The PDK used here is IHP SG13G2 with a modified .lib file: the timing, capacitance and power values were changed, while the .lef, .gds and wire RC files are unchanged. All results below are for the modified .lib, and differ from what the original PDK gives.

File: config.mk
export PLATFORM = ihp-sg13g2
export DESIGN_NAME = sync_debounce_flat
export DESIGN_NICKNAME = d
export VERILOG_FILES = /design/src/rtl/sync_debounce_if.sv /design/src/rtl/sync_debounce.sv /design/src/flat_wrapper.sv
export SDC_FILE = /design/constraint.sdc
export NUM_CORES = 1
export LEC_CHECK = 0
export ABC_CLOCK_PERIOD_IN_PS = 1400
export BUFFER_PORTS_ARGS = -buffer_cell sg13g2_buf_2
export CAP_MARGIN = 0
export CORE_MARGIN = 22
export CORE_UTILIZATION = 35
export DETAILED_ROUTE_END_ITERATION = 10
export GPL_TIMING_DRIVEN = 0
export LIB_FILES = /design/modified/sg13g2_stdcell_typ_1p20V_25C.lib
export SLEW_MARGIN = 40
export SYNTH_ARGS = -nofsm -noshare
export SYNTH_HDL_FRONTEND = slang
export SYNTH_SLANG_ARGS = --single-unit
File: constraint.sdc
create_clock -name iClk -period 1.4 [get_ports iClk]
set_clock_uncertainty 0.05 [all_clocks]
set_input_delay 0.14 -clock iClk [delete_from_list [all_inputs] [get_ports iClk]]
set_output_delay 0.14 -clock iClk [all_outputs]
set_load 0.02 [all_outputs]
File: src/rtl/sync_debounce_if.sv
// Signal bundle for sync_debounce: raw input and hold time in, debounced level,
// edge pulses and glitch count out.
interface sync_debounce_if #(
  parameter int pCNTW = 16
);
  logic             iIn;
  logic [pCNTW-1:0] iDbTime;
  logic             oLevel;
  logic             oRise;
  logic             oFall;
  logic [7:0]       oGlitchCnt;

  modport master (
    output iIn, iDbTime,
    input  oLevel, oRise, oFall, oGlitchCnt
  );

  modport slave (
    input  iIn, iDbTime,
    output oLevel, oRise, oFall, oGlitchCnt
  );
endinterface

File: src/rtl/sync_debounce.sv
// Synchronizer chain followed by a four-state debounce FSM with edge pulses.
// Optional rejected-transition counter enabled by SYNC_DEBOUNCE_GLITCH_CNT_EN.
module sync_debounce #(
  parameter int   pSTAGE  = 3,
  parameter int   pCNTW   = 16,
  parameter logic pRSTVAL = 1'b0
) (
  input  logic          iClk,
  input  logic          iRst,
  sync_debounce_if.slave bus
);

  typedef enum logic [1:0] {
    STABLE_LO = 2'd0,
    WAIT_HI   = 2'd1,
    STABLE_HI = 2'd2,
    WAIT_LO   = 2'd3
  } state_t;

  localparam state_t RST_STATE = pRSTVAL ? STABLE_HI : STABLE_LO;

  logic [pSTAGE-1:0] r_sync;
  logic              w_s;
  state_t            r_state;
  logic [pCNTW-1:0]  r_cnt;
  logic              r_level;
  logic              r_rise;
  logic              r_fall;
`ifdef SYNC_DEBOUNCE_GLITCH_CNT_EN
  logic [7:0]        r_glitch_cnt;
`endif

  // Stage 0 samples the raw pin; each later stage copies its predecessor.
  genvar gi;
  generate
    for (gi = 0; gi < pSTAGE; gi++) begin : g_sync
      always_ff @(posedge iClk or posedge iRst) begin
        if (iRst) begin
          r_sync[gi] <= pRSTVAL;
        end else if (gi == 0) begin
          r_sync[gi] <= bus.iIn;
        end else begin
          r_sync[gi] <= r_sync[(gi == 0) ? 0 : gi-1];
        end
      end
    end
  endgenerate

  assign w_s = r_sync[pSTAGE-1];

  always_ff @(posedge iClk or posedge iRst) begin
    if (iRst) begin
      r_state <= RST_STATE;
      r_cnt   <= '0;
      r_level <= pRSTVAL;
      r_rise  <= 1'b0;
      r_fall  <= 1'b0;
`ifdef SYNC_DEBOUNCE_GLITCH_CNT_EN
      r_glitch_cnt <= 8'd0;
`endif
    end else begin
      r_rise <= 1'b0;
      r_fall <= 1'b0;
      case (r_state)
        STABLE_LO: begin
          if (w_s) begin
            r_state <= WAIT_HI;
            r_cnt   <= '0;
          end
        end
        WAIT_HI: begin
          if (!w_s) begin
            r_state <= STABLE_LO;
`ifdef SYNC_DEBOUNCE_GLITCH_CNT_EN
            if (r_glitch_cnt != 8'hFF) r_glitch_cnt <= r_glitch_cnt + 8'd1;
`endif
          end else if (r_cnt == bus.iDbTime) begin
            // Compare-before-increment means cnt tops out at iDbTime and never wraps.
            r_state <= STABLE_HI;
            r_level <= 1'b1;
            r_rise  <= 1'b1;
          end else begin
            r_cnt <= r_cnt + 1'b1;
          end
        end
        STABLE_HI: begin
          if (!w_s) begin
            r_state <= WAIT_LO;
            r_cnt   <= '0;
          end
        end
        WAIT_LO: begin
          if (w_s) begin
            r_state <= STABLE_HI;
`ifdef SYNC_DEBOUNCE_GLITCH_CNT_EN
            if (r_glitch_cnt != 8'hFF) r_glitch_cnt <= r_glitch_cnt + 8'd1;
`endif
          end else if (r_cnt == bus.iDbTime) begin
            r_state <= STABLE_LO;
            r_level <= 1'b0;
            r_fall  <= 1'b1;
          end else begin
            r_cnt <= r_cnt + 1'b1;
          end
        end
        default: r_state <= RST_STATE;
      endcase
    end
  end

  assign bus.oLevel = r_level;
  assign bus.oRise  = r_rise;
  assign bus.oFall  = r_fall;
`ifdef SYNC_DEBOUNCE_GLITCH_CNT_EN
  assign bus.oGlitchCnt = r_glitch_cnt;
`else
  assign bus.oGlitchCnt = 8'd0;
`endif

endmodule

File: src/flat_wrapper.sv
// flat-port wrapper written by rule: the top's interface ports become plain ports
module sync_debounce_flat 
#(
  parameter int   pSTAGE  = 3,
  parameter int   pCNTW   = 16,
  parameter logic pRSTVAL = 1'b0
)
  (iClk, iRst, bus_iIn, bus_iDbTime, bus_oLevel, bus_oRise, bus_oFall, bus_oGlitchCnt);
  sync_debounce_if #(.pCNTW(pCNTW)) bus_i ();
  input  logic iClk;
  input  logic iRst;
  input wire logic [$bits(bus_i.iIn)-1:0] bus_iIn;
  input wire logic [$bits(bus_i.iDbTime)-1:0] bus_iDbTime;
  output wire logic [$bits(bus_i.oLevel)-1:0] bus_oLevel;
  output wire logic [$bits(bus_i.oRise)-1:0] bus_oRise;
  output wire logic [$bits(bus_i.oFall)-1:0] bus_oFall;
  output wire logic [$bits(bus_i.oGlitchCnt)-1:0] bus_oGlitchCnt;
  assign bus_i.iIn = bus_iIn;
  assign bus_i.iDbTime = bus_iDbTime;
  assign bus_oLevel = bus_i.oLevel;
  assign bus_oRise = bus_i.oRise;
  assign bus_oFall = bus_i.oFall;
  assign bus_oGlitchCnt = bus_i.oGlitchCnt;
  sync_debounce #(.pSTAGE(pSTAGE), .pCNTW(pCNTW), .pRSTVAL(pRSTVAL)) u_core (.iClk(iClk), .iRst(iRst), .bus(bus_i));
endmodule
File: ihp-sg13g2_excerpts/config.mk
# From ihp-sg13g2/config.mk (excerpt)
# The design's config.mk overrides what is set with ?=.
export DONT_USE_CELLS += \
sg13g2_lgcp_1 \
sg13g2_sighold \
sg13g2_slgcp_1 \
sg13g2_dfrbp_2
export IO_PLACER_V ?= Metal2
export IO_PLACER_H ?= Metal3
export CORE_MARGIN ?= 17.5
export PLACE_DENSITY ?= 0.65
export MIN_ROUTING_LAYER    ?= Metal2
export MAX_ROUTING_LAYER    ?= Metal5
File: ihp-sg13g2_excerpts/tech.lef
# From ihp-sg13g2/lef/sg13g2_tech.lef (excerpt)
LAYER Metal2
  TYPE ROUTING ;
  DIRECTION VERTICAL ;
  PITCH 0.48 ;
  WIDTH 0.20 ;
END Metal2
LAYER Metal3
  TYPE ROUTING ;
  DIRECTION HORIZONTAL ;
  PITCH 0.42 ;
  WIDTH 0.20 ;
END Metal3
LAYER Metal4
  TYPE ROUTING ;
  DIRECTION VERTICAL ;
  PITCH 0.48 ;
  WIDTH 0.20 ;
END Metal4
LAYER Metal5
  TYPE ROUTING ;
  DIRECTION HORIZONTAL ;
  PITCH 0.42 ;
  WIDTH 0.20 ;
END Metal5
# From ihp-sg13g2/lef/sg13g2_stdcell.lef (excerpt)
SITE CoreSite
  CLASS CORE ;
  SIZE 0.48 BY 3.78 ;
END CoreSite
File: ihp-sg13g2_excerpts/setRC.tcl
# From ihp-sg13g2/setRC.tcl (excerpt)
# kohm/um and pF/um, for estimates until the routed wires are extracted.
set_layer_rc -layer Metal2 -resistance 2.53519E-03 -capacitance 1.69121E-04
set_layer_rc -layer Metal3 -resistance 1.54329E-03 -capacitance 1.82832E-04
set_layer_rc -layer Metal4 -resistance 6.31424E-04 -capacitance 1.66454E-04
set_layer_rc -layer Metal5 -resistance 6.84051E-04 -capacitance 8.57431E-05
set_wire_rc -signal -resistance 2.07259E-03 -capacitance 1.73072E-04
set_wire_rc -clock -resistance 2.48603E-03 -capacitance 1.44812E-04
File: ihp-sg13g2_excerpts/modified/cells.lib
/* modified .lib (not the original values) */
/* Excerpt of the modified library that the flow read. Cells: for some kinds of gate, the type with
   the most instances after synthesis of run 1. Some cells of the worst setup path after synthesis
   of run 1 are included. Delay tables are given for some arcs of that path, cut to the rows and
   columns near its slews and loads. Of an arc's conditions, only those that set its delay on the
   path are kept. The other tables are samples, cut to their first index points. Everything else is
   left out. */
/* /design/modified/sg13g2_stdcell_typ_1p20V_25C.lib (modified) */
library (sg13g2_stdcell_typ_1p20V_25C) {
  delay_model : table_lookup;
  capacitive_load_unit (1,pf);
  leakage_power_unit : "1pW";
  time_unit : "1ns";
  voltage_unit : "1V";
  nom_voltage : 1.2;
  power_lut_template (POWER_7x7ds1) {
    variable_1 : input_transition_time;
    variable_2 : total_output_net_capacitance;
  }
  lu_table_template (TIMING_DELAY_7x7ds1) {
    variable_1 : input_net_transition;
    variable_2 : total_output_net_capacitance;
  }
  power_lut_template (passive_POWER_7x1ds1) {
    variable_1 : input_transition_time;
  }
  cell (sg13g2_a221oi_1) {
    area : 14.5152;
    cell_leakage_power : 80.5066;
    pin (Y) {
      direction : "output";
      function : "!((A1*A2)+(B1*B2)+C1)";
    }
    pin (A1) {
      direction : "input";
      capacitance : 0.00397518;
    }
    pin (A2) {
      direction : "input";
      capacitance : 0.00402331;
    }
    pin (B1) {
      direction : "input";
      capacitance : 0.00391887;
    }
    pin (B2) {
      direction : "input";
      capacitance : 0.00404759;
    }
    pin (C1) {
      direction : "input";
      capacitance : 0.00382691;
    }
  }
  cell (sg13g2_a22oi_1) {
    area : 10.8486;
    pin (Y) {
      direction : "output";
      function : "!((A1*A2)+(B1*B2))";
      timing () {
        related_pin : "B1";
        timing_sense : negative_unate;
        timing_type : combinational;
        when : "(A1 * !A2)";
        cell_rise (TIMING_DELAY_7x7ds1) {
          index_1 ("0.0186, 0.0966, 0.174");
          index_2 ("0.001, 0.0234");
          values ( \
            "0.0524512, 0.174142", \
            "0.0805861, 0.207209", \
            "0.0997768, 0.238863" \
          );
        }
      }
    }
    pin (A1) {
      direction : "input";
      capacitance : 0.00415884;
    }
    pin (A2) {
      direction : "input";
      capacitance : 0.00414822;
    }
    pin (B1) {
      direction : "input";
      capacitance : 0.00407075;
    }
    pin (B2) {
      direction : "input";
      capacitance : 0.00404062;
    }
  }
  cell (sg13g2_and3_1) {
    area : 12.7008;
    cell_leakage_power : 142.262;
    pin (X) {
      direction : "output";
      function : "(A*B*C)";
    }
    pin (A) {
      direction : "input";
      capacitance : 0.00339786;
    }
    pin (B) {
      direction : "input";
      capacitance : 0.00336931;
    }
    pin (C) {
      direction : "input";
      capacitance : 0.00338012;
    }
  }
  cell (sg13g2_and4_1) {
    area : 14.5152;
    pin (X) {
      direction : "output";
      function : "(A*B*C*D)";
      timing () {
        related_pin : "C";
        timing_sense : positive_unate;
        timing_type : combinational;
        cell_rise (TIMING_DELAY_7x7ds1) {
          index_1 ("0.0186, 0.0966, 0.174");
          index_2 ("0.001, 0.0234");
          values ( \
            "0.146531, 0.236403", \
            "0.177104, 0.267288", \
            "0.200406, 0.29183" \
          );
        }
      }
    }
    pin (A) {
      direction : "input";
      capacitance : 0.00317549;
    }
    pin (B) {
      direction : "input";
      capacitance : 0.00334436;
    }
    pin (C) {
      direction : "input";
      capacitance : 0.00333819;
    }
    pin (D) {
      direction : "input";
      capacitance : 0.00334886;
    }
  }
  cell (sg13g2_buf_1) {
    area : 7.2576;
    cell_leakage_power : 81.6346;
    pin (X) {
      direction : "output";
      function : "A";
      timing () {
        related_pin : "A";
        timing_sense : positive_unate;
        timing_type : combinational;
        cell_rise (TIMING_DELAY_7x7ds1) {
          index_1 ("0.0186, 0.0966, 0.174");
          index_2 ("0.001, 0.0234, 0.039");
          values ( \
            "0.0337966, 0.0784142, 0.108046", \
            "0.0564225, 0.101475, 0.131155", \
            "0.0705758, 0.11613, 0.145753" \
          );
        }
      }
    }
    pin (A) {
      direction : "input";
      capacitance : 0.0026029;
    }
  }
  cell (sg13g2_buf_2) {
    area : 9.072;
    pin (X) {
      direction : "output";
      function : "A";
      timing () {
        related_pin : "A";
        timing_sense : positive_unate;
        timing_type : combinational;
        cell_rise (TIMING_DELAY_7x7ds1) {
          index_1 ("0.0186, 0.0966");
          index_2 ("0.001, 0.0468");
          values ( \
            "0.0381264, 0.0858174", \
            "0.0635857, 0.112012" \
          );
        }
      }
    }
    pin (A) {
      direction : "input";
      capacitance : 0.00301215;
    }
  }
  cell (sg13g2_dfrbpq_1) {
    area : 48.9888;
    cell_leakage_power : 336.941;
    pin (Q) {
      direction : "output";
      function : "IQ";
      timing () {
        related_pin : "CLK";
        timing_sense : non_unate;
        timing_type : rising_edge;
        cell_rise (TIMING_DELAY_7x7ds1) {
          index_1 ("0.0186, 0.0966, 0.174");
          index_2 ("0.0234, 0.039");
          values ( \
            "0.228203, 0.272818", \
            "0.267493, 0.312228", \
            "0.293807, 0.338531" \
          );
        }
      }
    }
    pin (CLK) {
      direction : "input";
      capacitance : 0.0034344;
      internal_power () {
        rise_power (passive_POWER_7x1ds1) {
          index_1 ("0.0186, 0.0966");
          values ( \
            "0.0125934, 0.012153" \
          );
        }
      }
    }
    pin (D) {
      direction : "input";
      capacitance : 0.00176033;
    }
    pin (RESET_B) {
      direction : "input";
      capacitance : 0.00630746;
    }
    ff (IQ,IQN) {
      clear : "RESET_B'";
      clocked_on : "CLK";
      next_state : "D";
    }
  }
  cell (sg13g2_inv_1) {
    area : 5.4432;
    cell_leakage_power : 29.6115;
    pin (Y) {
      direction : "output";
      function : "!(A)";
      timing () {
        related_pin : "A";
        timing_sense : negative_unate;
        timing_type : combinational;
        cell_rise (TIMING_DELAY_7x7ds1) {
          index_1 ("0.0186, 0.0966");
          index_2 ("0.001, 0.0234, 0.039");
          values ( \
            "0.0160405, 0.0662196, 0.0999469", \
            "0.0310701, 0.0993556, 0.134427" \
          );
        }
      }
    }
    pin (A) {
      direction : "input";
      capacitance : 0.00255203;
    }
  }
  cell (sg13g2_mux2_1) {
    area : 18.144;
    cell_leakage_power : 241.412;
    pin (X) {
      direction : "output";
      function : "(!S*A0)+(S*A1)";
      timing () {
        related_pin : "A0";
        timing_sense : positive_unate;
        timing_type : combinational;
        cell_rise (TIMING_DELAY_7x7ds1) {
          index_1 ("0.0186, 0.0966, 0.174");
          index_2 ("0.001, 0.0234");
          values ( \
            "0.0785401, 0.148746", \
            "0.113845, 0.184382", \
            "0.13787, 0.209294" \
          );
        }
      }
    }
    pin (A0) {
      direction : "input";
      capacitance : 0.00333666;
    }
    pin (A1) {
      direction : "input";
      capacitance : 0.00346153;
    }
    pin (S) {
      direction : "input";
      capacitance : 0.00606037;
    }
  }
  cell (sg13g2_nand3_1) {
    area : 9.072;
    cell_leakage_power : 63.6449;
    pin (Y) {
      direction : "output";
      function : "!(A*B*C)";
      internal_power () {
        related_pin : "C";
        rise_power (POWER_7x7ds1) {
          index_1 ("0.0186, 0.0966, 0.174");
          index_2 ("0.001, 0.0234");
          values ( \
            "0.0024215, 0.00243378", \
            "0.00220291, 0.00232392", \
            "0.00226457, 0.00226585" \
          );
        }
      }
    }
    pin (A) {
      direction : "input";
      capacitance : 0.00296616;
    }
    pin (B) {
      direction : "input";
      capacitance : 0.00309977;
    }
    pin (C) {
      direction : "input";
      capacitance : 0.00306855;
    }
  }
  cell (sg13g2_nand4_1) {
    area : 10.8864;
    pin (Y) {
      direction : "output";
      function : "!(A*B*C*D)";
      timing () {
        related_pin : "D";
        timing_sense : negative_unate;
        timing_type : combinational;
        cell_fall (TIMING_DELAY_7x7ds1) {
          index_1 ("0.0186, 0.0966, 0.174");
          index_2 ("0.001, 0.0234");
          values ( \
            "0.0904224, 0.28437", \
            "0.118585, 0.316084", \
            "0.137885, 0.341645" \
          );
        }
      }
    }
    pin (A) {
      direction : "input";
      capacitance : 0.00295716;
    }
    pin (B) {
      direction : "input";
      capacitance : 0.00310065;
    }
    pin (C) {
      direction : "input";
      capacitance : 0.00311994;
    }
    pin (D) {
      direction : "input";
      capacitance : 0.00308932;
    }
  }
  cell (sg13g2_nor4_1) {
    area : 10.8864;
    cell_leakage_power : 52.8738;
    pin (Y) {
      direction : "output";
      function : "!(A+B+C+D)";
      timing () {
        related_pin : "A";
        timing_sense : negative_unate;
        timing_type : combinational;
        cell_rise (TIMING_DELAY_7x7ds1) {
          index_1 ("0.0186, 0.0966");
          index_2 ("0.001, 0.0234");
          values ( \
            "0.104283, 0.344342", \
            "0.127045, 0.367806" \
          );
        }
      }
    }
    pin (A) {
      direction : "input";
      capacitance : 0.00364383;
    }
    pin (B) {
      direction : "input";
      capacitance : 0.00366366;
    }
    pin (C) {
      direction : "input";
      capacitance : 0.00362624;
    }
    pin (D) {
      direction : "input";
      capacitance : 0.00345576;
    }
  }
  cell (sg13g2_o21ai_1) {
    area : 9.072;
    cell_leakage_power : 63.32;
    pin (Y) {
      direction : "output";
      function : "!((A1+A2)*B1)";
      timing () {
        related_pin : "A1";
        timing_sense : negative_unate;
        timing_type : combinational;
        cell_rise (TIMING_DELAY_7x7ds1) {
          index_1 ("0.0186, 0.0966");
          index_2 ("0.001, 0.0234");
          values ( \
            "0.0474575, 0.158775", \
            "0.0676973, 0.181783" \
          );
        }
      }
    }
    pin (A1) {
      direction : "input";
      capacitance : 0.00394471;
    }
    pin (A2) {
      direction : "input";
      capacitance : 0.0039085;
    }
    pin (B1) {
      direction : "input";
      capacitance : 0.00375527;
    }
  }
  cell (sg13g2_or3_1) {
    area : 12.7008;
    cell_leakage_power : 89.0038;
    pin (X) {
      direction : "output";
      function : "(A+B+C)";
      timing () {
        related_pin : "A";
        timing_sense : positive_unate;
        timing_type : combinational;
        cell_rise (TIMING_DELAY_7x7ds1) {
          index_1 ("0.0186, 0.0966");
          index_2 ("0.001, 0.0234, 0.039");
          values ( \
            "0.0697209, 0.142773, 0.18998", \
            "0.113877, 0.187355, 0.234519" \
          );
        }
      }
    }
    pin (A) {
      direction : "input";
      capacitance : 0.00272394;
    }
    pin (B) {
      direction : "input";
      capacitance : 0.00265401;
    }
    pin (C) {
      direction : "input";
      capacitance : 0.00252323;
    }
  }
  cell (sg13g2_tielo) {
    area : 7.2576;
    cell_leakage_power : 29.5025;
    pin (L_LO) {
      direction : "output";
      function : "0";
    }
  }
  cell (sg13g2_xnor2_1) {
    area : 14.5152;
    cell_leakage_power : 190.872;
    pin (Y) {
      direction : "output";
      function : "!(A^B)";
      timing () {
        related_pin : "A";
        timing_sense : non_unate;
        timing_type : combinational;
        cell_rise (TIMING_DELAY_7x7ds1) {
          index_1 ("0.0186, 0.0966");
          index_2 ("0.001, 0.0234, 0.039");
          values ( \
            "0.0462367, 0.158453, 0.234895", \
            "0.0696471, 0.185796, 0.262547" \
          );
        }
      }
      internal_power () {
        related_pin : "B";
        rise_power (POWER_7x7ds1) {
          index_1 ("0.0186, 0.0966, 0.174");
          index_2 ("0.001, 0.0234, 0.039");
          values ( \
            "0.00684101, 0.00681258, 0.00665737", \
            "0.00655102, 0.0066866, 0.00665366", \
            "0.00655582, 0.00669859, 0.0066513" \
          );
        }
      }
    }
    pin (A) {
      direction : "input";
      capacitance : 0.00702724;
    }
    pin (B) {
      direction : "input";
      capacitance : 0.00636039;
    }
  }
}
(results with the modified .lib)
======== The excerpt's cells in the synthesized netlist of run 1 ========
instances and area
  library cell      number  total area (sq um)
  nand3_1           39      353.8
  dfrbpq_1          24      1175.7
  buf_1             21      152.4
  nand4_1           18      196.0
  xnor2_1           14      203.2
  and3_1            12      152.4
  a221oi_1          9       130.6
  nor4_1            9       98.0
  a22oi_1           7       75.9
  inv_1             6       32.7
  or3_1             3       38.1
  and4_1            2       29.0
  buf_2             2       18.1
  o21ai_1           2       18.1
  mux2_1            1       18.1
  tielo             1       7.3
  other types (13)  57      538.9
  total             227     3238.4

======== Slew, load and delay along the worst setup path after synthesis of run 1 ========
Ideal clock, no wire load.
launch
  path type ............................... register to register
  launch clock arrival .................... 0.0000 ns
arc by arc
  library cell  arc       transitions   input slew (ns)  fanout  load (pF)  arc delay (ns)  arrival at the output (ns)
  dfrbpq_1      CLK -> Q  rise -> rise  0.0000           8       0.0309     0.2403          0.2403
  and4_1        C -> X    rise -> rise  0.1372           1       0.0026     0.1960          0.4363
  buf_1         A -> X    rise -> rise  0.0420           8       0.0256     0.0896          0.5259
  and3_1        B -> X    rise -> rise  0.0767           1       0.0031     0.1393          0.6651
  buf_2         A -> X    rise -> rise  0.0361           8       0.0278     0.0719          0.7370
  nand4_1       D -> Y    rise -> fall  0.0460           1       0.0039     0.1255          0.8625
  a22oi_1       B1 -> Y   fall -> rise  0.1040           1       0.0032     0.0951          0.9576
  nand4_1       D -> Y    rise -> fall  0.0727           1       0.0018     0.1168          1.0743
end of the path
  arrival ................................. 1.0743 ns
  required time ........................... 1.2110 ns
  setup slack ............................. 0.1367 ns

(results with the modified .lib)
==> results_dict.tcl, run 1 <==
set metrics [dict create \
    status "finished clean" \
    synth_area_um2 3239 \
    max_freq_mhz 736.8 \
    layout.nets 315 \
    dp_hpwl_um 5832 \
    n_fill_cell 597 \
    clk_path_buf_depth 2 \
    h-tree-depth 2 \
    layout-drive-gt1-share_pct 19.39 \
    firstDrtPassIters 4 \
    worst-setup-path-type "reg -> reg" \
    finalSetupViolCount 0 \
    synthCells 227 \
    p_leak_nw 181.2 \
    clk_latency_ns 0.14 \
    grt_max_degree 9 \
    syn_area_per_cell_um2 14.27 \
    antenna_found_initial 0 \
    slew_viol_final 0 \
    synth_top_area_share_pct 36.31 \
    grt_usage_pct 5.216 \
    total_power_w 0.001964 \
    cts_made_buffers 5 \
    period_needed_ns 1.357 \
    drt_iter0_drc 143 \
    num_antenna_cells 0 \
    drc_errors 0 \
    rsz0062_at_grt "true" \
    grt_pass1_wl_um 11370 \
    ir_drop_uv 3220 \
    synthDistinctLibCells 29 \
    wl_metal2_um 4004 \
    synth_top_area_cell "dfrbpq_1" \
    initial_core_util_pct 35.70 \
    grt_pass1_vias 1771 \
    num_rows 25 \
    core_um2 9072 \
    endpoint_kind "flop" \
    num_io_pins 30 \
    wl_um 7710 \
    die-area_um2 19650 \
    startpoint_type "flop" \
    tightest_slew_ns 0.2245 \
    route.metal3.wl_um 3286 \
    n_tap_cell 0 \
    critPathArrivalTime_ns 1.31 \
    synthTopCellsByArea "dfrbpq_1, nand3_1, xnor2_1" \
    die_y_um 140.2 \
    cts_tree "built" \
    final_util_pct 42.50 \
    worstPathRequired_ns 1.35 \
    ys_seq_area_share_pct 36.31 \
    route.metal4.wl_um 420 \
    hold_violations 0 \
    grt.overflow.total 0 \
    cts_sinks 24 \
    p_per_area_nw_per_um2 509.4 \
    die_w_um 140.2 \
    synth_seq_cells 24 \
    slew-limit-headroom_pct 91.05 \
    area_growth_pct 19.05 \
    ant_nets 0 \
    hold_class "in -> reg" \
    root_buffer "buf_4" \
    drv_fanout 0 \
    gp_congestion 0.4968 \
    portBuffers 21 \
    vias 1938 \
    synth_warnings 1 \
    wl_per_cell_um 26.22 \
    viasPerCell 6.592 \
    post-route-period-util_pct 96.94 \
    maxCapViolCount 0 \
    clk_pin_slew_ns 0.03 \
    worstPathMaxFanout 8 \
]
-- through the flow --
stage / TNS [ns] / instances / setup slack, ns / hold WS, ns / area [um2]
3_5_place_dp: -1.861 / 272 / -0.2011 / 0.1411 / 3603
6_report: 0 / 294 / 0.04283 / 0.02766 / 3856
3_3_place_gp: -0.4822 / 255 / -0.07013 / 0.1413 / 3480
4_1_cts: 0 / 281 / 0.005838 / 0.01956 / 3732
2_1_floorplan: 0 / 234 / 0.1367 / 0.1232 / 3290
5_1_grt: -0.02277 / 294 / -0.008650 / 0.009190 / 3856
-- kinds of logic after synthesis --
kind of cell | synth area share, %
and+or+nand+nor | 39.22
buffers and inverters | 7.003
AOI/OAI and AO/OA | 8.620
DFF | 36.31
xor gates and xnor gates | 8.068
muxes | 0.5603
other | 0.2241
-- routing by layer --
layer	GRT usage (%)	up-vias	part of all wire, %
Metal5	0	-	0
Metal3	7.775	86	43
Metal1	-	981	-
Metal4	0	0	5.4
Metal2	13.86	871	52
-- worst paths after layout --
path | from | endpoint | slack, ns | cells after the start
worst max-delay path | u_core.r_cnt[4] | u_core.r_cnt[5] | 0.04 | 8
worst min-delay path | bus_iIn | u_core.r_sync[0] | 0.03 | 1
worst max register to register | u_core.r_cnt[4] | u_core.r_cnt[5] | 0.04 | 8
worst min register to register | u_core.r_sync[0] | u_core.r_sync[1] | 0.15 | 0
max in group asynchronous | iRst | u_core.r_cnt[9] | 0.68 | 5
min in group asynchronous | iRst | u_core.r_cnt[8] | 0.24 | 3
-- layout make-up --
type                       instances  area [um2]  share of cell area [%]
buffer                            24       197.8                   5.129
clock buffer                       5       72.58                   1.882
inverter                           6       32.66                  0.8471
multi-input combinational        172        1831                   47.48
sequential                        24        1196                   31.01
tie                                8       58.06                   1.506
timing repair buffer              55       468.1                   12.14
-- flip-flops by register name, indices dropped and copies added (netlist names) --
name               cells
u_core.r_cnt          16
u_core.r_sync          2
u_core.w_s             1
u_core.bus.oRise       1
u_core.bus.oLevel      1
u_core.r_state         2
u_core.bus.oFall       1
-- Yosys cell counts (all sizes together) --
| master | n |
|---|---|
| nand3 | 39 |
| a22oi | 7 |
| nand4 | 18 |
| xnor2 | 14 |
| nor2 | 5 |
| or3 | 3 |
| nand2b | 1 |
| a221oi | 9 |
| o21ai | 2 |
| a21oi | 6 |
| dfrbpq | 24 |
| inv | 6 |
| and4 | 2 |
| nor4 | 10 |
| nand2 | 18 |
| xor2 | 4 |
| tielo | 1 |
| and3 | 12 |
| nor2b | 2 |
| nand3b | 1 |
| nor3 | 10 |
| buf | 24 |
| mux2 | 1 |
| and2 | 8 |
-- repair_timing --
item / in CTS / in global routing
pin swaps: 3 / 13
gates resized for setup: 14 / 9
hold buffers: 0 / 0
setup buffers: 4 / 13
setup endpoints to repair: 16 / 13
-- worst max-delay path, cell delays in order, from the launching register on --
cell      delay (ns)
dfrbpq_2        0.25
xor2_1          0.13
nor4_2          0.14
buf_2           0.08
nand2_2         0.10
buf_1           0.09
buf_2           0.10
a221oi_1        0.17
nand3_1         0.11
-- power breakdown --
part / switching (W) / total (W) / internal [W]
clock network: 0.000178 / 0.000309 / 0.000130
logic: 0.000204 / 0.000363 / 0.000158
registers: 0.0000989 / 0.00129 / 0.00119
total: 0.000482 / 0.00196 / 0.00148
-- cell usage in the layout, fill, tap and decap left out, types with 11 or more instances in the layout --
cell      count
nand2_1      17
dfrbpq_1     13
and3_1       12
buf_1        42
xnor2_1      14
buf_2        34
nand4_1      18
nand3_1      39
dfrbpq_2     11
Note: power is estimated with default switching activity, not from simulation.
==> inputs of run 2 (changes only) <==
ABC_CLOCK_PERIOD_IN_PS = 1100   (was 1400)
REMOVE_ABC_BUFFERS = 1   (was unset)
clock period = 1.1 ns   (was 1.4 ns; I/O delays follow)
(results with the modified .lib)
==> run 2 against run 1 <==
  * The run now ends with negative setup slack unresolved
  * Via count up 11%
  * Non-clock buffer count up 28
  * Die area unchanged
  * Sequential share of layout area down 3.8 points
  * Critical path type unchanged
  * Largest cell class unchanged
  * Largest power group unchanged
==> results_dict.tcl, run 2 (same netlist as run 1, synthesis figures left out) <==
set metrics [dict create \
    post-route-period-util_pct 110.5 \
    crit_family "simple AND/OR/NAND/NOR gates" \
    tns_ns -1.662 \
    drt_iter0_drc 187 \
    hold_violations 0 \
    grt_max_degree 9 \
    cts_sinks 24 \
    status "complete, but fails checks" \
    n_tap_cell 0 \
    final_cell_mix "buf_1, buf_2, nand3_1, dfrbpq_2, nand4_1" \
    drc_errors 0 \
    p_per_area_nw_per_um2 589.9 \
    vias 2157 \
    cpMaxStageDelayCell "and4_2" \
    tightest_slew_ns 0.2193 \
    n_fill_cell 516 \
    h-tree-depth 2 \
    slew_viol_final 0 \
    dp_slack_ns -0.5411 \
    cts_tree "built" \
    num_antenna_cells 0 \
    num_rows 25 \
    ir_drop_uv 3410 \
    grt_usage_pct 6.098 \
    setup_slack_ns -0.1150 \
    clk_pin_slew_ns 0.04 \
    maxCapViolCount 0 \
    total_power_w 0.002627 \
    crit_path_max_incr_delay_ns 0.21 \
    worst-setup-path-type "reg -> reg" \
    clk_path_buf_depth 2 \
    grt_pass1_wl_um 13560 \
    worstPathRequired_ns 1.06 \
    dpl-instance-area_um2 3467 \
    die_w_um 140.2 \
    startpoint_type "flop" \
    max_freq_mhz 823.0 \
    viasPerCell 6.699 \
    dp_hpwl_um 5687 \
    root_buffer "buf_4" \
    num_io_pins 30 \
    path_buf_inv 2 \
    final_common_cell "buf_1" \
    layout.nets 343 \
    layout-drive-gt1-share_pct 34.78 \
    ant_nets 0 \
    die-area_um2 19650 \
    endpoint_kind "flop" \
    core_um2 9072 \
    die_y_um 140.2 \
    portBuffers 21 \
    area_growth_pct 37.48 \
    cp_cell_sequence "buf_2 -> and4_2 -> and3_2 -> buf_1 -> and4_1 -> nand3_1 -> nand4_1" \
    grt_pass1_vias 2020 \
    wl_um 8983 \
    wl_per_cell_um 27.90 \
    cts_made_buffers 5 \
    final_util_pct 49.08 \
    hold_class "in -> async" \
    drv_fanout 0 \
    rsz0062_at_grt "true" \
    slew-limit-headroom_pct 91.25 \
    period_needed_ns 1.215 \
    violations "negative setup slack" \
    top_register "u_core.r_cnt" \
    largest_register_ff_count 16 \
    p_leak_nw 175.2 \
    finish.instance_area_um2 4453 \
    finalSetupViolCount 20 \
    clk_latency_ns 0.13 \
    reg_top3 "u_core.r_cnt (16), u_core.r_state (2), u_core.r_sync (2)" \
    antenna_found_initial 0 \
    firstDrtPassIters 5 \
    critPathArrivalTime_ns 1.17 \
    initial_core_util_pct 35.70 \
    grt.overflow.total 0 \
    gp_congestion 0.4976 \
    worstPathMaxFanout 4 \
]
[run 2: cell type report]
cell class / instances / area (um2) / area share [%]
flip-flops and latches: 24 / 1210 / 27.18
repair buffers: 107 / 1098 / 24.65
inverters: 6 / 32.66 / 0.7335
multi-input cells: 172 / 1981 / 44.50
tie cells: 8 / 58.06 / 1.304
clock buffers: 5 / 72.58 / 1.630
[run 2: stage by stage]
stage / hold WS [ns] / std cells
global route: 0.1491 / 322
finish: 0.1427 / 322
CTS: 0.1482 / 306
detailed placement: 0.1347 / 256
floorplan: 0.09320 / 210
global placement: 0.1346 / 231
[run 2: what timing repair did]
item                       4_1_cts  5_1_grt
resized for setup               81       17
pin swaps                       34       26
hold endpoints to repair         1        0
setup buffers                   48       17
setup endpoints to repair       21       20
hold buffers                     1        0
[run 2: path summary, 6_finish.rpt]
kind | start | end | slack, ns | cells after the start
worst min-delay path | iRst | u_core.r_cnt[7] | 0.14 | 2
worst min register to register | u_core.r_sync[1] | u_core.w_s | 0.15 | 0
worst max-delay path | u_core.r_cnt[1] | u_core.r_cnt[15] | -0.12 | 7
worst max register to register | u_core.r_cnt[1] | u_core.r_cnt[15] | -0.12 | 7
max in group asynchronous | iRst | u_core.r_cnt[12] | 0.44 | 4
min in group iClk | u_core.r_sync[1] | u_core.w_s | 0.15 | 0
[run 2: report_power, final]
part	internal, W	total (W)	switching [W]
combinational	0.000264	0.000646	0.000382
sequential	0.00152	0.00160	0.0000731
clock	0.000166	0.000385	0.000220
total	0.00195	0.00263	0.000675
[run 2: metal layers]
metal,GRT usage (%),up-vias,wire length (um)
Metal5,0,-,44
Metal4,0.4550,4,1025
Metal3,8.729,138,3566
Metal2,16.24,972,4348
Metal1,-,1043,-
==> inputs of run 3 (changes only) <==
CORE_ASPECT_RATIO = 0.5   (was unset)
(results with the modified .lib)
==> run 3 against run 2 <==
  * The run still ends with negative setup slack unresolved
  * Sequential share of layout area decreased by 0.38 points
  * Worst hold slack improved by 0.012 ns
  * Wire length increased by 5.3%
  * Largest cell class unchanged
  * Sequential power about the same
  * Final area increased by 1.3%
  * Maximum frequency decreased by 2.7%
  * Die area increased by 2.6%
==> results_dict.tcl, run 3 (same netlist as run 1, synthesis figures left out) <==
set metrics [dict create \
    status "complete, but fails checks" \
    violations "negative setup slack" \
    critPathArrivalTime_ns 1.20 \
    worstPathMaxFanout 8 \
    multi_input_area_um2 1970 \
    ff_latch_area_um2 1208 \
    rsz0062_at_grt "true" \
    dp_slack_ns -0.5177 \
    hold_violations 0 \
    max_freq_mhz 800.6 \
    die_y_um 112.0 \
    maxCapViolCount 0 \
    clk_latency_ns 0.13 \
    wl_per_cell_um 28.74 \
    ir_drop_uv 3683 \
    num_io_pins 30 \
    routed.top_layer "Metal5" \
    n_tap_cell 0 \
    final_common_cell "buf_1" \
    drt_iter0_drc 289 \
    r2r_cells 9 \
    route.metal4.wl_um 979 \
    viasPerCell 6.787 \
    cts_made_buffers 5 \
    crit_path_max_incr_delay_ns 0.21 \
    dp_hpwl_um 5734 \
    cts_tree "built" \
    wl_um 9455 \
    path_buf_inv 4 \
    slew_viol_final 0 \
    num_antenna_cells 0 \
    grt_pass1_vias 2141 \
    drv_fanout 0 \
    initial_core_util_pct 37.10 \
    grt.overflow.total 0 \
    cts_sinks 24 \
    layout.nets 350 \
    root_buffer "buf_4" \
    grt_usage_pct 5.945 \
    crit_family "simple AND/OR/NAND/NOR gates" \
    slew-limit-headroom_pct 90.05 \
    layout-drive-gt1-share_pct 32.83 \
    top_register "u_core.r_cnt" \
    startpoint_type "flop" \
    p_per_area_nw_per_um2 588.0 \
    worstPathRequired_ns 1.05 \
    cp_cell_sequence "xnor2_1 -> buf_1 -> nand4_1 -> buf_2 -> or3_1 -> buf_4 -> buf_16 -> a22oi_1 -> nand3_1" \
    cpMaxStageDelayCell "dfrbpq_2" \
    period_needed_ns 1.249 \
    reg_top3 "u_core.r_cnt (16), u_core.r_state (2), u_core.r_sync (2)" \
    wl_metal2_um 4770 \
    num_rows 17 \
    grt_max_degree 9 \
    final_cell_mix "buf_1, nand3_1, buf_2, nand4_1, dfrbpq_2" \
    finalNonFillerCells 329 \
    h-tree-depth 2 \
    n_fill_cell 464 \
    tns_ns -1.829 \
    route.metal3.wl_um 3678 \
    core_um2 8729 \
    finalSetupViolCount 18 \
    path_depth 9 \
    die_w_um 180.0 \
    area_growth_pct 39.22 \
    dp.cells 254 \
    antenna_found_initial 0 \
    holdWs_ns 0.1544 \
    grt_pass1_wl_um 13870 \
    post-route-period-util_pct 113.5 \
    ant_nets 0 \
    hold_class "in -> async" \
    vias 2233 \
    largest_register_ff_count 16 \
    worst-setup-path-type "reg -> reg" \
    portBuffers 21 \
    drc_errors 0 \
    p_leak_nw 165.8 \
    clk_path_buf_depth 2 \
    clk_pin_slew_ns 0.04 \
    final_util_pct 51.65 \
    endpoint_kind "flop" \
    die-area_um2 20170 \
    tightest_slew_ns 0.2495 \
    firstDrtPassIters 4 \
    gp_congestion 0.4946 \
    setup_slack_ns -0.1490 \
]
-- run 3: final cells by class --
cell class / count / share of cell area [%]
clock buffers: 5 / 1.610
inverters: 6 / 0.7243
multi-input cells: 172 / 43.70
flip-flops and latches: 24 / 26.80
tie cells: 8 / 1.288
repair buffers: 114 / 25.88
-- run 3: per-layer routing --
layer	vias up	global-route usage (%)
Metal4	4	0.7840
Metal1	1057	-
Metal3	151	8.148
Metal2	1021	16.12
Metal5	-	0
-- run 3: per-stage QoR --
stage	power (W)	area, um2
2_1_floorplan	0.001884	3095
5_1_grt	0.002745	4509
4_1_cts	0.002586	4295
6_report	0.002651	4509
3_3_place_gp	0.001987	3286
3_5_place_dp	0.002017	3453
-- run 3: where the power goes --
part           internal [W]  switching (W)  total [W]
logic              0.000272       0.000367   0.000638
clock network      0.000166       0.000231   0.000397
registers           0.00152      0.0000934    0.00162
total               0.00196       0.000691    0.00265
-- run 3: final timing paths --
check,slack [ns],startpoint,endpoint
setup / recovery,-0.15,u_core.r_cnt[6],u_core.r_cnt[12]
hold / removal,0.15,iRst,u_core.r_sync[0]
setup reg to reg,-0.15,u_core.r_cnt[6],u_core.r_cnt[12]
hold reg to reg,0.16,u_core.r_sync[0],u_core.r_sync[1]
max in group asynchronous,0.41,iRst,u_core.bus.oLevel
min in group iClk,0.16,u_core.r_sync[0],u_core.r_sync[1]
-- run 3: repair_timing --
action | in CTS | in global routing
setup buffers | 61 | 12
gates resized for setup | 78 | 19
endpoints found under the setup margin | 21 | 21
hold endpoints to repair | 1 | 0
hold buffers | 1 | 0
pin swaps | 51 | 30
